`src/rtl/i2c_target_regs.sv`:
```
// I2C target with a NUM_REGS x 8 register bank and an auto-incrementing pointer.
// SCL/SDA are synchronised and debounced on clk. START/STOP are decoded from the
// filtered lines, and bus writes are mirrored to the local side as one-clk strobes.
module i2c_target_regs #(
    parameter logic [6:0]  DEV_ADDR   = 7'h42,
    parameter int unsigned NUM_REGS   = 16,
    parameter int unsigned FILTER_LEN = 3
) (
    input  logic       clk,
    input  logic       nReset,
    input  logic       scl_in,
    input  logic       sda_in,
    output logic       sda_oe,
    input  logic [7:0] loc_rd_addr,
    output logic [7:0] loc_rd_data,
    output logic       wr_pulse,
    output logic [7:0] wr_addr,
    output logic [7:0] wr_data,
    output logic       busy
);

    localparam int unsigned PW  = (NUM_REGS > 1) ? $clog2(NUM_REGS) : 1;
    localparam int unsigned FW  = (FILTER_LEN > 1) ? $clog2(FILTER_LEN) : 1;
    localparam logic [8:0]  NR9 = 9'(NUM_REGS);

    typedef enum logic [2:0] {
        S_IDLE, S_ADDR, S_PTR, S_WDATA, S_RDATA, S_IGNORE
    } state_t;

    // ACK slot tracking: armed after the 8th rise, driving after the next fall.
    typedef enum logic [1:0] {
        AK_NONE, AK_ARMED, AK_DRIVE
    } ack_t;

    logic [1:0]    r_scl_s, r_sda_s;
    logic [FW-1:0] r_scl_cnt, r_sda_cnt;
    logic          r_scl_f, r_sda_f, r_scl_fd, r_sda_fd;

    state_t        r_state;
    ack_t          r_ack_st;
    logic [3:0]    r_bitcnt;
    logic [7:0]    r_shift;
    logic [PW-1:0] r_ptr;
    logic [7:0]    r_bank [NUM_REGS];

    logic          w_scl_rise, w_scl_fall, w_start, w_stop;
    logic [7:0]    w_byte;
    logic [7:0]    w_load;
    logic [PW-1:0] w_ptr_next;

    assign w_scl_rise = r_scl_f & ~r_scl_fd;
    assign w_scl_fall = ~r_scl_f & r_scl_fd;
    assign w_start    = r_scl_f & r_scl_fd & r_sda_fd & ~r_sda_f;
    assign w_stop     = r_scl_f & r_scl_fd & ~r_sda_fd & r_sda_f;
    assign w_byte     = {r_shift[6:0], r_sda_f};
    assign w_load     = r_bank[r_ptr];
    assign w_ptr_next = (r_ptr == PW'(NUM_REGS - 1)) ? '0 : r_ptr + 1'b1;

    assign loc_rd_data = ({1'b0, loc_rd_addr} < NR9) ? r_bank[loc_rd_addr[PW-1:0]] : 8'h00;

    // Synchronise the pads, debounce each line, and keep the previous filtered level
    always_ff @(posedge clk) begin
        if (!nReset) begin
            r_scl_s   <= 2'b11;
            r_sda_s   <= 2'b11;
            r_scl_cnt <= '0;
            r_sda_cnt <= '0;
            r_scl_f   <= 1'b1;
            r_sda_f   <= 1'b1;
            r_scl_fd  <= 1'b1;
            r_sda_fd  <= 1'b1;
        end else begin
            r_scl_s  <= {r_scl_s[0], scl_in};
            r_sda_s  <= {r_sda_s[0], sda_in};
            r_scl_fd <= r_scl_f;
            r_sda_fd <= r_sda_f;

            if (r_scl_s[1] == r_scl_f) begin
                r_scl_cnt <= '0;
            end else if (r_scl_cnt == FW'(FILTER_LEN - 1)) begin
                r_scl_f   <= r_scl_s[1];
                r_scl_cnt <= '0;
            end else begin
                r_scl_cnt <= r_scl_cnt + 1'b1;
            end

            if (r_sda_s[1] == r_sda_f) begin
                r_sda_cnt <= '0;
            end else if (r_sda_cnt == FW'(FILTER_LEN - 1)) begin
                r_sda_f   <= r_sda_s[1];
                r_sda_cnt <= '0;
            end else begin
                r_sda_cnt <= r_sda_cnt + 1'b1;
            end
        end
    end

    // Protocol FSM: byte reception, ACK slots, read shifting and the register bank
    always_ff @(posedge clk) begin
        if (!nReset) begin
            r_state  <= S_IDLE;
            r_ack_st <= AK_NONE;
            r_bitcnt <= '0;
            r_shift  <= '0;
            r_ptr    <= '0;
            sda_oe   <= 1'b0;
            wr_pulse <= 1'b0;
            wr_addr  <= '0;
            wr_data  <= '0;
            busy     <= 1'b0;
            for (int unsigned i = 0; i < NUM_REGS; i++) begin
                r_bank[i] <= '0;
            end
        end else begin
            wr_pulse <= 1'b0;
            if (w_stop) begin
                r_state  <= S_IDLE;
                r_ack_st <= AK_NONE;
                r_bitcnt <= '0;
                sda_oe   <= 1'b0;
                busy     <= 1'b0;
            end else if (w_start) begin
                r_state  <= S_ADDR;
                r_ack_st <= AK_NONE;
                r_bitcnt <= '0;
                sda_oe   <= 1'b0;
            end else if (r_ack_st == AK_ARMED) begin
                if (w_scl_fall) begin
                    sda_oe   <= 1'b1;
                    r_ack_st <= AK_DRIVE;
                end
            end else if (r_ack_st == AK_DRIVE) begin
                // The fall ending our ACK either releases SDA or starts a read byte.
                if (w_scl_fall) begin
                    r_ack_st <= AK_NONE;
                    r_bitcnt <= '0;
                    if (r_state == S_RDATA) begin
                        r_shift <= w_load;
                        sda_oe  <= ~w_load[7];
                        r_ptr   <= w_ptr_next;
                    end else begin
                        sda_oe  <= 1'b0;
                    end
                end
            end else begin
                case (r_state)
                    S_ADDR, S_PTR, S_WDATA: begin
                        if (w_scl_rise) begin
                            r_shift  <= w_byte;
                            r_bitcnt <= r_bitcnt + 1'b1;
                            if (r_bitcnt == 4'd7) begin
                                case (r_state)
                                    S_ADDR: begin
                                        if (w_byte[7:1] == DEV_ADDR) begin
                                            busy     <= 1'b1;
                                            r_ack_st <= AK_ARMED;
                                            r_state  <= w_byte[0] ? S_RDATA : S_PTR;
                                        end else begin
                                            r_state  <= S_IGNORE;
                                        end
                                    end
                                    S_PTR: begin
                                        if ({1'b0, w_byte} < NR9) begin
                                            r_ptr    <= w_byte[PW-1:0];
                                            r_ack_st <= AK_ARMED;
                                            r_state  <= S_WDATA;
                                        end else begin
                                            r_state  <= S_IGNORE;
                                        end
                                    end
                                    default: begin
                                        r_bank[r_ptr] <= w_byte;
                                        wr_pulse      <= 1'b1;
                                        wr_addr       <= 8'(r_ptr);
                                        wr_data       <= w_byte;
                                        r_ptr         <= w_ptr_next;
                                        r_ack_st      <= AK_ARMED;
                                    end
                                endcase
                            end
                        end
                    end
                    S_RDATA: begin
                        // r_bitcnt counts master rises: 1..7 shift, 8 release, 9 reload.
                        if (w_scl_rise) begin
                            if (r_bitcnt < 4'd8) begin
                                r_bitcnt <= r_bitcnt + 1'b1;
                            end else if (r_bitcnt == 4'd8) begin
                                if (!r_sda_f) begin
                                    r_bitcnt <= 4'd9;
                                end else begin
                                    r_state  <= S_IGNORE;
                                    r_bitcnt <= '0;
                                end
                            end
                        end else if (w_scl_fall) begin
                            if (r_bitcnt >= 4'd1 && r_bitcnt <= 4'd7) begin
                                r_shift <= {r_shift[6:0], 1'b0};
                                sda_oe  <= ~r_shift[6];
                            end else if (r_bitcnt == 4'd8) begin
                                sda_oe  <= 1'b0;
                            end else if (r_bitcnt == 4'd9) begin
                                r_shift  <= w_load;
                                sda_oe   <= ~w_load[7];
                                r_ptr    <= w_ptr_next;
                                r_bitcnt <= '0;
                            end
                        end
                    end
                    S_IGNORE: sda_oe <= 1'b0;
                    default: ;
                endcase
            end
        end
    end

endmodule

```
`config.mk`:
```
export PLATFORM = asap7
export DESIGN_NAME = i2c_target_regs
export DESIGN_NICKNAME = d
export VERILOG_FILES = /design/src/rtl/i2c_target_regs.sv
export SDC_FILE = /design/constraint.sdc
export NUM_CORES = 1
export LEC_CHECK = 0
export BUFFER_PORTS_ARGS = -buffer_cell BUFx3_ASAP7_75t_R
export CORE_AREA = 2.5 2.5 23.4 19.5
export CORNER = BC
export DETAILED_ROUTE_END_ITERATION = 12
export DIE_AREA = 0 0 25.9 22
export PLACE_DENSITY = 0.75
export SLEW_MARGIN = 15
export SYNTH_ARGS = -nofsm -noshare
export SYNTH_HDL_FRONTEND = slang
export SYNTH_SLANG_ARGS = --single-unit
```
`constraint.sdc`:
```
# times in ps, capacitances in fF
create_clock -name clk -period 330 [get_ports clk]
set_input_delay 66 -clock clk [delete_from_list [all_inputs] [get_ports clk]]
set_output_delay 66 -clock clk [all_outputs]
set_load 0.5 [all_outputs]
```
-- Word level (Yosys, flattened, before mapping)
Memory sizes are Yosys's and may differ from the RTL's. A register that Yosys moved wholly into a read port is not among the register bits.
Cells that the tools add are included.
- register bits after elaboration: 47
- memory bits (writable): 128
- input port bits: 12
- output and inout port bits: 27
- logic and storage cells: 219
- memories: 1
- memory list (memory ; words ; width ; read ports ; clocked after memory_dff ; wr ports ; line ; text):
    r_bank ; 16 ; 8 ; 2 ; 1 ; 16 ; 44 ; logic [7:0] r_bank [NUM_REGS];
- add/subtract/negate cells: 4
- $lt $le $gt $ge: 5
- equal/unequal tests: 55
- mux-type cells: 88
- bitwise operators: 21
- reduce and logical (&&, ||, !) cells: 26
- operators with widths (kind ; number):
    two-way mux 4 bit ; 26
    two-way mux 7 bit ; 9
    inequality test 3 bit, second input constant ; 13
    inequality test 4 bit, second input constant ; 7
    two-way mux 3 bit ; 9
    two-way mux 1 bit ; 25
    case mux 4 bit (2 select lines) ; 3
    inequality test 2 bit, second input constant ; 10
    AND reduction 10 bit ; 2
    two-way mux 2 bit ; 9
    < comparator 8 x 5 -> 1 bit, second input constant ; 2
    two-way mux 8 bit ; 2
    AND reduction 8 bit ; 2
    AND reduction 15 bit ; 1
    nonzero test 3 bit ; 5
    inverter 1 bit ; 14
    case mux 7 bit (2 select lines) ; 1
    == test 4 bit, second input constant ; 3
    case mux 3 bit (2 select lines) ; 2
    OR reduction 3 bit ; 4
    AND reduction 11 bit ; 1
    AND reduction 9 bit ; 1
    adder 4 x 1 -> 4 bit, second input constant ; 2
    inequality test 4 x 3 -> 1 bit, second input constant ; 2
    other kinds (28) ; 44

-- Logic depth before layout (Yosys ltp)
Gate-level depths: netlist (run 1).
- depth after elaboration: 14
- gate-level depth with buffers: 9

-- Worst setup path before layout (run 1)
No wires, ideal clock.
- path type: in2out
- start point: input port loc_rd_addr[0]
- end point: output port loc_rd_data[7]
- arrival time: 214.9 ps
- path slack: 49.1 ps
- stages on the path: 8
- path through: BUFx2 INVx1 BUFx2 BUFx2 AO21x1 OAI21x1 OA211x2 OA21x2
- longest elaborated chain between the ends: 2
- elaborated cells on any way between the ends: 3
- RTL lines (element ; line ; text):
    start: declaration ; 14 ; input logic [7:0] loc_rd_addr,
    < comparator 8 x 5 -> 1 bit or memory read (16 x 8 bit) (tied branches) ; -- ;
    two-way mux 8 bit (*) ; 59 ; assign loc_rd_data = ({1'b0, loc_rd_addr} < NR9) ? r_bank[loc_rd_addr[PW-1:0]] : 8'h00;
    end: declaration ; 15 ; output logic [7:0] loc_rd_data,
Every way passes the cells marked *; elsewhere a longest branch is shown, timed or not.

-- Worst setup path after layout (run 1)
- start point: input port loc_rd_addr[1]
- end point: output port loc_rd_data[6]
Same word-level chain as after synthesis.

==> impl_metrics.py, run 1 <==
metrics = {
    "status": {
        "status": "finished clean",
    },
    "sta": {
        "finalMaxSlewViolations": 0,
        "grt_setup_unrepaired": "false",
        "setup_ws_ps": 23.8,
        "fin_tns_setup_ps": 0,
        "worst_clock_skew_ps": 5.59,
        "fin_crit_sh": 0.928,
        "slew_headroom": 0.561,
        "worst_slew_pin_slew_ps": 140,
        "hold_viol": 0,
        "setup_viol": 0,
        "clock.fmax_mhz": 3270,
        "min_period_ps": 306,
    },
    "synth": {
        "synth_cells": 1294,
        "synth-seq-cells": 179,
        "syn_avg_cell_area_sq_um": 0.120,
        "synth_area_leader_cell": "DFFHQNx1",
        "ys_seq_area_frac": 0.336,
        "async_flop_share": 0,
        "synth_warnings": 1,
        "ys.flop_type": "DFFHQNx1",
        "syn-cell-area_sq_um": 156,
        "synth_cell_type_count": 43,
        "synth_area_leaders": "DFFHQNx1 34%, OAI21x1 12%, OA211x2 11%",
        "synth_top_area_frac": 0.336,
    },
    "routing": {
        "wl_m3_mm": 1.71,
        "wl_m4_um": 618,
        "postRouteAntennaNets": 0,
        "vias_per_cell": 8.73,
        "wl_m2_mm": 1.47,
        "drt_first_pass_iters": 4,
        "remaining_drc_errors": 0,
        "drtIter0Drc": 412,
        "drt_wl_total_mm": 3.86,
        "wire_per_inst_um": 2.75,
        "vias": 12200,
    },
    "floorplanning": {
        "core_sq_um": 349,
        "die_h_um": 22,
        "initial_core_util": 0.446,
        "rows": 62,
        "ios": 39,
        "fp.dieArea_sq_um": 570,
        "fp.dieW_um": 25.9,
    },
    "layout": {
        "drive_above_1_share": 0.274,
        "ff_latch_area_sq_um": 52.2,
        "layout_common_cells": "186 x OR3x1, 178 x DFFHQNx1, 154 x OAI21x1",
        "layout_commonest_cell": "OR3x1",
        "fillerInstances": 1668,
        "area_delta_synth_final_pct": 4.18,
        "nNetsFinal": 1276,
        "insertedDiodeCount": 0,
        "multiInputGateArea_sq_um": 89.3,
    },
    "clock_network": {
        "clockBufferDepth": 2,
        "holdBufCountCts": 0,
        "clkSinkCount": 179,
        "cts_buffers": 17,
        "cts_root_buf": "BUFx4",
        "ctsResizeCount": 0,
        "cts_tree": "done",
        "clkTransAtPathRegs_ps": 14,
        "clock_latency_ps": 67,
        "ctsHtreeMaxLevel": 4,
        "postCtsSetupBuffers": 0,
    },
    "min_path": {
        "hold_class": "in2reg",
        "hp-start": "scl_in",
    },
    "global_route": {
        "grt-ovfl-total": 0,
        "grt_pass1_wl_mm": 5.78,
        "grtUsagem3": 0.140,
        "grt_pass1_vias": 10200,
        "use_m2": 0.201,
        "m4_usage": 0.0300,
        "grt.busiest_layer": "M2",
        "grt_max_degree": 73,
        "grt_usage": 0.0788,
    },
    "setup_path": {
        "max_stage_delay_ps": 38,
        "slowest_stage": "OA211x2",
        "cp.arrival_ps": 240,
        "critPathMostFrequentCell": "BUFx3",
        "rr_startpoint": "r_ack_st[0]$_SDFFE_PP0P_",
        "critical_path.top_delay_family": "buffers and inverters",
        "rrSetupSlack_ps": 38,
        "path_buf_inv": 4,
        "crit_type": "in2out",
        "critPathLaunchType": "primary input",
        "cp-startpoint": "loc_rd_addr[1]",
        "crit_path_max_fanout": 24,
        "worstPathRequired_ps": 264,
        "worstPathCellList": "BUFx3, INVx1, BUFx3, OA211x2, OR3x1, AND3x1, OA21x2, BUFx3",
        "r2r_cells": 6,
        "crit_cells": 8,
        "crit_end": "loc_rd_data[6]",
        "end_kind": "output port",
        "reg2reg_to": "r_bank[11][4]$_SDFFCE_PN0P_",
    },
    "placement": {
        "hpwlAfterDp_mm": 2.75,
        "dp_slack_ps": 26.2,
        "gp_congestion": 0.610,
        "port_buffers": 34,
    },
    "pwr": {
        "irDropWorstVdd_uv": 4770,
        "p_per_area_nw_per_um2": 10100,
        "design_power_total_mw": 1.64,
        "p_leak_nw": 111,
    },
    "job": {
        "maxCapViolations": 0,
    },
}
==> kinds of logic (layout without fill, tap and decap cells) <==
| family | after synthesis | in the layout | share of synthesized area |
|---|---|---|---|
| other | 1 | 4 | 0.000281 |
| xor gates and xnor gates | 4 | 4 | 0.00422 |
| DFF | 179 | 179 | 0.336 |
| AOI/OAI and AO/OA | 403 | 403 | 0.295 |
| and+or+nand+nor | 469 | 469 | 0.274 |
| adders and majority gates | 1 | 1 | 0.000844 |
| buffers and inverters | 237 | 216 | 0.0904 |
==> routing by layer <==
layer,vias to the layer above,share of wire
M1,4494,-
M2,6663,0.38
M6,0,0
M7,-,0
M5,2,0.016
M4,55,0.16
M3,1003,0.44
==> how the worst min path moves through the flow <==
| stage | endpoint | slack (ps) | depth (start not counted) |
|---|---|---|---|
| floorplan | r_scl_s[1]$_SDFF_PN1_ | 30 | 1 |
| global placement | r_scl_s[1]$_SDFF_PN1_ | 30 | 1 |
| detailed placement | r_scl_s[1]$_SDFF_PN1_ | 31 | 1 |
| CTS | r_scl_s[0]$_SDFF_PN1_ | 11 | 2 |
| global route | r_scl_s[0]$_SDFF_PN1_ | 9 | 2 |
| finish | r_scl_s[0]$_SDFF_PN1_ | 13 | 2 |
==> cell usage after synthesis, drive strengths merged, types with 2 or more instances <==
cell type and number:
INV 119, BUF 118, AO21 47, AOI221 3, XOR2 2, OA21 30
OA211 144, AND3 30, AOI22 3, AO221 3, OR4 9, OAI21 154
OR3 186, AOI21 4, XNOR2 2, OR2 8, NOR2 10, NAND2 134
NOR3 4, DFFHQN 179, AO32 11, OR5 2, AND4 18, AND2 55
AND5 12
==> through the flow <==
stage / utilization / instances / area (sq um) / hold WS (ps)
final: 0.464 / 1400 / 162 / 13.2
after global routing: 0.464 / 1400 / 162 / 9.23
after CTS: 0.464 / 1400 / 162 / 11.1
after detailed placement: 0.449 / 1369 / 157 / 30.6
after global placement: 0.449 / 1369 / 157 / 30.5
after floorplan: - / 1297 / 156 / 30.4
==> state kept, by name, summed over array words and instances (netlist names), named ones only <==
name,count
r_sda_s,2
r_scl_cnt,2
r_ack_st,2
r_state,3
wr_data,8
r_bitcnt,4
r_bank,128
r_scl_fd,1
r_scl_f,1
r_scl_s,2
r_sda_cnt,2
wr_addr,4
r_sda_f,1
r_ptr,4
busy,1
r_shift,7
r_sda_fd,1
sda_oe,1
wr_pulse,1
==> final cells by class <==
class                   instances  area share
flip-flops and latches        179       0.322
clock inverters                11     0.00828
well taps                     124      0.0223
tie cells                       4     0.00108
inverters                     119      0.0323
multi-input cells             877       0.551
repair buffers                 66      0.0374
clock buffers                  20      0.0256
==> power by group <==
part	total, mW	leakage [nW]	internal (mW)	switching (mW)
clock network	0.730	4.88	0.380	0.350
logic	0.0934	77.1	0.0409	0.0524
registers	0.818	29.3	0.817	0.000679
(Power assumes the default switching activity.)
==> run 2: changes to the inputs <==
Settings changed: CTS_BUF_LIST set to BUFx8_ASAP7_75t_R.
==> run 2 against run 1 <==
First-iteration DRC count grew 3.6%. Cell count is the same. Maximum frequency grew 0.38%. Die area is the same. Clock-buffer cell count shrank 2. Sequential power is essentially flat. Largest power group unchanged.
==> impl_metrics.py, run 2 (synthesis gave the netlist of run 1 again) <==
metrics = {
    "floorplanning": {
        "initial_core_util": 0.446,
        "die_h_um": 22,
        "ios": 39,
        "fp.dieArea_sq_um": 570,
        "core_sq_um": 349,
        "rows": 62,
        "fp.dieW_um": 25.9,
    },
    "layout": {
        "largest_register": "r_bank",
        "ff_latch_area_sq_um": 52.2,
        "reg_top3": "r_bank: 128 flops, wr_data: 8 flops, r_shift: 7 flops",
        "layout_common_cells": "186 x OR3x1, 178 x DFFHQNx1, 154 x OAI21x1",
        "insertedDiodeCount": 0,
        "layout_commonest_cell": "OR3x1",
        "multiInputGateArea_sq_um": 89.3,
        "largest_register_ffs": 128,
        "area_delta_synth_final_pct": 3.63,
        "nNetsFinal": 1276,
        "drive_above_1_share": 0.274,
        "fillerInstances": 1677,
    },
    "routing": {
        "drt_wl_total_mm": 3.85,
        "drtIter0Drc": 427,
        "vias": 12200,
        "postRouteAntennaNets": 0,
        "drt_first_pass_iters": 4,
        "vias_per_cell": 8.70,
        "remaining_drc_errors": 0,
        "wire_per_inst_um": 2.75,
    },
    "setup_path": {
        "crit_type": "in2out",
        "end_kind": "output port",
        "rrSetupSlack_ps": 39,
        "r2r_cells": 6,
        "cp.arrival_ps": 239,
        "crit_path_max_fanout": 41,
        "worstPathRequired_ps": 264,
        "critPathLaunchType": "primary input",
    },
    "pwr": {
        "irDropWorstVdd_uv": 3720,
        "p_leak_nw": 110,
        "p_per_area_nw_per_um2": 9450,
    },
    "global_route": {
        "grt_pass1_vias": 10200,
        "grt_pass1_wl_mm": 5.76,
        "grt_usage": 0.0786,
        "grt_max_degree": 73,
        "grt-ovfl-total": 0,
    },
    "sta": {
        "fin_crit_sh": 0.924,
        "min_period_ps": 305,
        "slew_headroom": 0.567,
        "worst_clock_skew_ps": 4.55,
        "grt_setup_unrepaired": "false",
        "worst_slew_pin_slew_ps": 139,
        "clock.fmax_mhz": 3280,
        "fin_tns_setup_ps": 0,
        "setup_viol": 0,
        "hold_viol": 0,
        "finalMaxSlewViolations": 0,
        "hold_slack_ps": 27.4,
    },
    "min_path": {
        "hold_class": "in2reg",
        "hold_depth": 2,
    },
    "status": {
        "status": "finished clean",
    },
    "clock_network": {
        "postCtsSetupBuffers": 0,
        "ctsHtreeMaxLevel": 4,
        "clkTransAtPathRegs_ps": 15,
        "clkSinkCount": 179,
        "clockBufferDepth": 2,
        "cts_buffers": 17,
        "clock_latency_ps": 52,
        "cts_tree": "done",
        "holdBufCountCts": 0,
        "ctsResizeCount": 0,
        "cts_root_buf": "BUFx8",
    },
    "placement": {
        "port_buffers": 34,
        "hpwlAfterDp_mm": 2.75,
        "gp_congestion": 0.610,
    },
    "job": {
        "maxCapViolations": 0,
    },
}
==> run 2: changes by cell type in the layout (fill, tap and decap cells not counted), sizes merged <==
cell,delta
BUF,-2
INV,+2
==> run 2: power by group <==
part / internal [mW] / switching, mW
clock: 0.275 / 0.337
sequential: 0.816 / 0.000679
combinational: 0.0409 / 0.0523
total: 1.13 / 0.390
==> run 2: through the flow <==
stage	std cells	power, mW	setup WS, ps	util	cell area [sq um]
4_1_cts	1400	1.52	25.7	0.462	161
2_1_floorplan	1297	0.928	49.1	-	156
3_5_place_dp	1369	0.939	26.2	0.449	157
5_1_grt	1400	1.55	17.8	0.462	161
3_3_place_gp	1369	0.938	26.3	0.449	157
6_report	1400	1.52	25.0	0.462	161
==> run 2: layout make-up <==
cell class                      instances  area share
Timing Repair Buffer                   66      0.0376
Sequential cell                       179       0.324
Clock buffer                           18      0.0195
Inverter                              119      0.0325
Tap cell                              124      0.0224
Clock inverter                         13     0.00923
Multi-Input combinational cell        877       0.554
Tie cell                                4     0.00109
==> run 2: critical path: stages <==
cell and delay, ps:
BUFx3 13, BUFx6f 21, AND2x2 24, AO21x1 11
OA21x2 16, OAI21x1 7, OA211x2 28, OA21x2 19
BUFx3 13
==> run 2: final timing paths <==
path,from,end
worst max-delay path,loc_rd_addr[0],loc_rd_data[7]
worst min register to register,r_sda_s[0]$_SDFF_PN1_,r_sda_s[1]$_SDFF_PN1_
worst min-delay path,scl_in,r_scl_s[0]$_SDFF_PN1_
worst max register to register,r_ack_st[0]$_SDFFE_PP0P_,r_bank[11][4]$_SDFFCE_PN0P_
==> run 2: layer usage <==
metal | wire length [um] | global-route usage | up-vias
M7 | 0 | 0 | -
M6 | 0 | 0 | 0
M5 | 62 | 0.0128 | 0
M4 | 602 | 0.0304 | 60
M3 | 1690 | 0.140 | 1003
M2 | 1490 | 0.201 | 6616
M1 | - | - | 4494
==> run 3: changes to the inputs <==
Settings changed: CORE_AREA 2.5 2.5 23.4 19.5 to 2.5 2.5 24.1 19, DIE_AREA 0 0 25.9 22 to 0 0 26.6 21.5, GPL_TIMING_DRIVEN set to 1.
==> run 3 against run 2 <==
Total power up 2.8%. Utilization is 0.67 points higher. Non-clock buffer count increased by 3. Register-to-register slack barely moved. Sequential power about the same. Combinational power is 2% higher. Global-route usage increased by 0.097 points. Routed wire length is 1.5% higher. Clock skew is 0.85 ps higher. Cell count did not move. Critical path type unchanged. Highest routed layer is now M6.
==> impl_metrics.py, run 3 (synthesis gave the netlist of run 1 again) <==
metrics = {
    "status": {
        "status": "finished clean",
    },
    "routing": {
        "wire_per_inst_um": 2.79,
        "wl_m2_mm": 1.51,
        "postRouteAntennaNets": 0,
        "vias": 12300,
        "drt_first_pass_iters": 4,
        "remaining_drc_errors": 0,
        "wl_m4_um": 656,
        "drt_wl_total_mm": 3.91,
        "vias_per_cell": 8.79,
        "drtIter0Drc": 379,
        "wl_m3_mm": 1.67,
    },
    "sta": {
        "hold_viol": 0,
        "finalMaxSlewViolations": 0,
        "slew_headroom": 0.655,
        "fin_tns_setup_ps": 0,
        "worst_slew_pin_slew_ps": 110,
        "min_period_ps": 310,
        "worst_clock_skew_ps": 5.40,
        "clock.fmax_mhz": 3220,
        "setup_viol": 0,
        "fin_crit_sh": 0.940,
        "grt_setup_unrepaired": "false",
        "hold_slack_ps": 25.4,
    },
    "layout": {
        "reg_top3": "r_bank: 128 flops, wr_data: 8 flops, r_shift: 7 flops",
        "largest_register": "r_bank",
        "insertedDiodeCount": 0,
        "layout_common_cells": "186 x OR3x1, 178 x DFFHQNx1, 154 x OAI21x1",
        "area_delta_synth_final_pct": 5.16,
        "largest_register_ffs": 128,
        "drive_above_1_share": 0.275,
        "fillerInstances": 1649,
        "nNetsFinal": 1279,
        "layout_commonest_cell": "OR3x1",
    },
    "setup_path": {
        "rrSetupSlack_ps": 40,
        "rr_startpoint": "r_scl_f$_SDFFE_PN1P_",
        "cp.arrival_ps": 244,
        "crit_path_max_fanout": 32,
        "end_kind": "output port",
        "worstPathRequired_ps": 264,
        "critPathLaunchType": "primary input",
        "crit_type": "in2out",
        "reg2reg_to": "r_bank[9][2]$_SDFFCE_PN0P_",
        "r2r_cells": 6,
    },
    "global_route": {
        "grt_pass1_wl_mm": 5.79,
        "grt_usage": 0.0796,
        "grt_max_degree": 69,
        "grt-ovfl-total": 0,
        "grt_pass1_vias": 10200,
    },
    "floorplanning": {
        "rows": 60,
        "ios": 39,
        "fp.dieW_um": 26.6,
        "fp.dieArea_sq_um": 572,
        "core_sq_um": 349,
        "die_h_um": 21.5,
        "initial_core_util": 0.446,
    },
    "min_path": {
        "hold_depth": 2,
        "min_to": "r_scl_s[0]$_SDFF_PN1_",
        "hold_class": "in2reg",
        "hp-start": "scl_in",
    },
    "clock_network": {
        "cts_root_buf": "BUFx8",
        "ctsResizeCount": 0,
        "clock_latency_ps": 54,
        "holdBufCountCts": 0,
        "postCtsSetupBuffers": 0,
        "clkTransAtPathRegs_ps": 16,
        "clkSinkCount": 179,
        "clockBufferDepth": 2,
        "cts_tree": "done",
        "cts_buffers": 17,
        "ctsHtreeMaxLevel": 4,
    },
    "job": {
        "maxCapViolations": 0,
    },
    "pwr": {
        "irDropWorstVdd_uv": 5910,
        "p_per_area_nw_per_um2": 9570,
        "p_leak_nw": 111,
    },
    "placement": {
        "port_buffers": 34,
        "hpwlAfterDp_mm": 2.84,
        "gp_congestion": 0.611,
    },
}
## run 3: cell types whose count changed in the layout (fill, tap and decap cells not counted), sizes merged
cell and change:
CKINVDC +7, INV -5, BUF +2
## run 3: where the power goes
part	internal, mW	switching, mW	total [mW]
Combinational	0.0429	0.0523	0.0952
Clock	0.279	0.375	0.654
Sequential	0.816	0.000702	0.817
## run 3: area by class of cell
type	instances	area, sq um	share of cell area
repair buffers	69	6.79	0.0415
multi-input cells	877	89.3	0.546
clock inverters	15	3.44	0.0210
inverters	119	5.23	0.0320
flip-flops and latches	179	52.2	0.319
tie cells	4	0.175	0.00107
clock buffers	17	2.97	0.0182
well taps	120	3.50	0.0214
## run 3: critical path, stage by stage
cell	delay, ps
BUFx3	21
INVx1	14
BUFx6f	22
AO21x1	20
OA21x2	16
OAI21x1	7
OA211x2	27
OA21x2	19
BUFx3	13
## run 3: worst max path at each step
stage / startpoint / to / slack, ps / cells after the start
after floorplan: loc_rd_addr[0] / loc_rd_data[7] / 49 / 8
after global placement: loc_rd_addr[1] / loc_rd_data[0] / 21 / 8
after detailed placement: loc_rd_addr[1] / loc_rd_data[0] / 21 / 8
after CTS: loc_rd_addr[1] / loc_rd_data[0] / 21 / 8
after global routing: loc_rd_addr[1] / loc_rd_data[0] / 14 / 8
final: loc_rd_addr[0] / loc_rd_data[7] / 20 / 9
## run 3: metal layers
layer	GRT usage	vias to the layer above	part of all wire
M2	0.203	6625	0.39
M6	0	0	0.00051
M7	0	-	0
M4	0.0367	78	0.17
M3	0.137	1088	0.43
M5	0.0137	8	0.015
M1	-	4501	-
## run 3: per-stage QoR
stage | utilization | cell area (sq um) | power (mW) | std cells | setup WS [ps]
3_5_place_dp | 0.450 | 157 | 0.941 | 1368 | 21.4
2_1_floorplan | - | 156 | 0.928 | 1297 | 49.1
3_3_place_gp | 0.450 | 157 | 0.940 | 1368 | 20.8
6_report | 0.469 | 164 | 1.57 | 1400 | 19.8
5_1_grt | 0.469 | 164 | 1.60 | 1400 | 14.1
4_1_cts | 0.469 | 164 | 1.57 | 1400 | 21.5
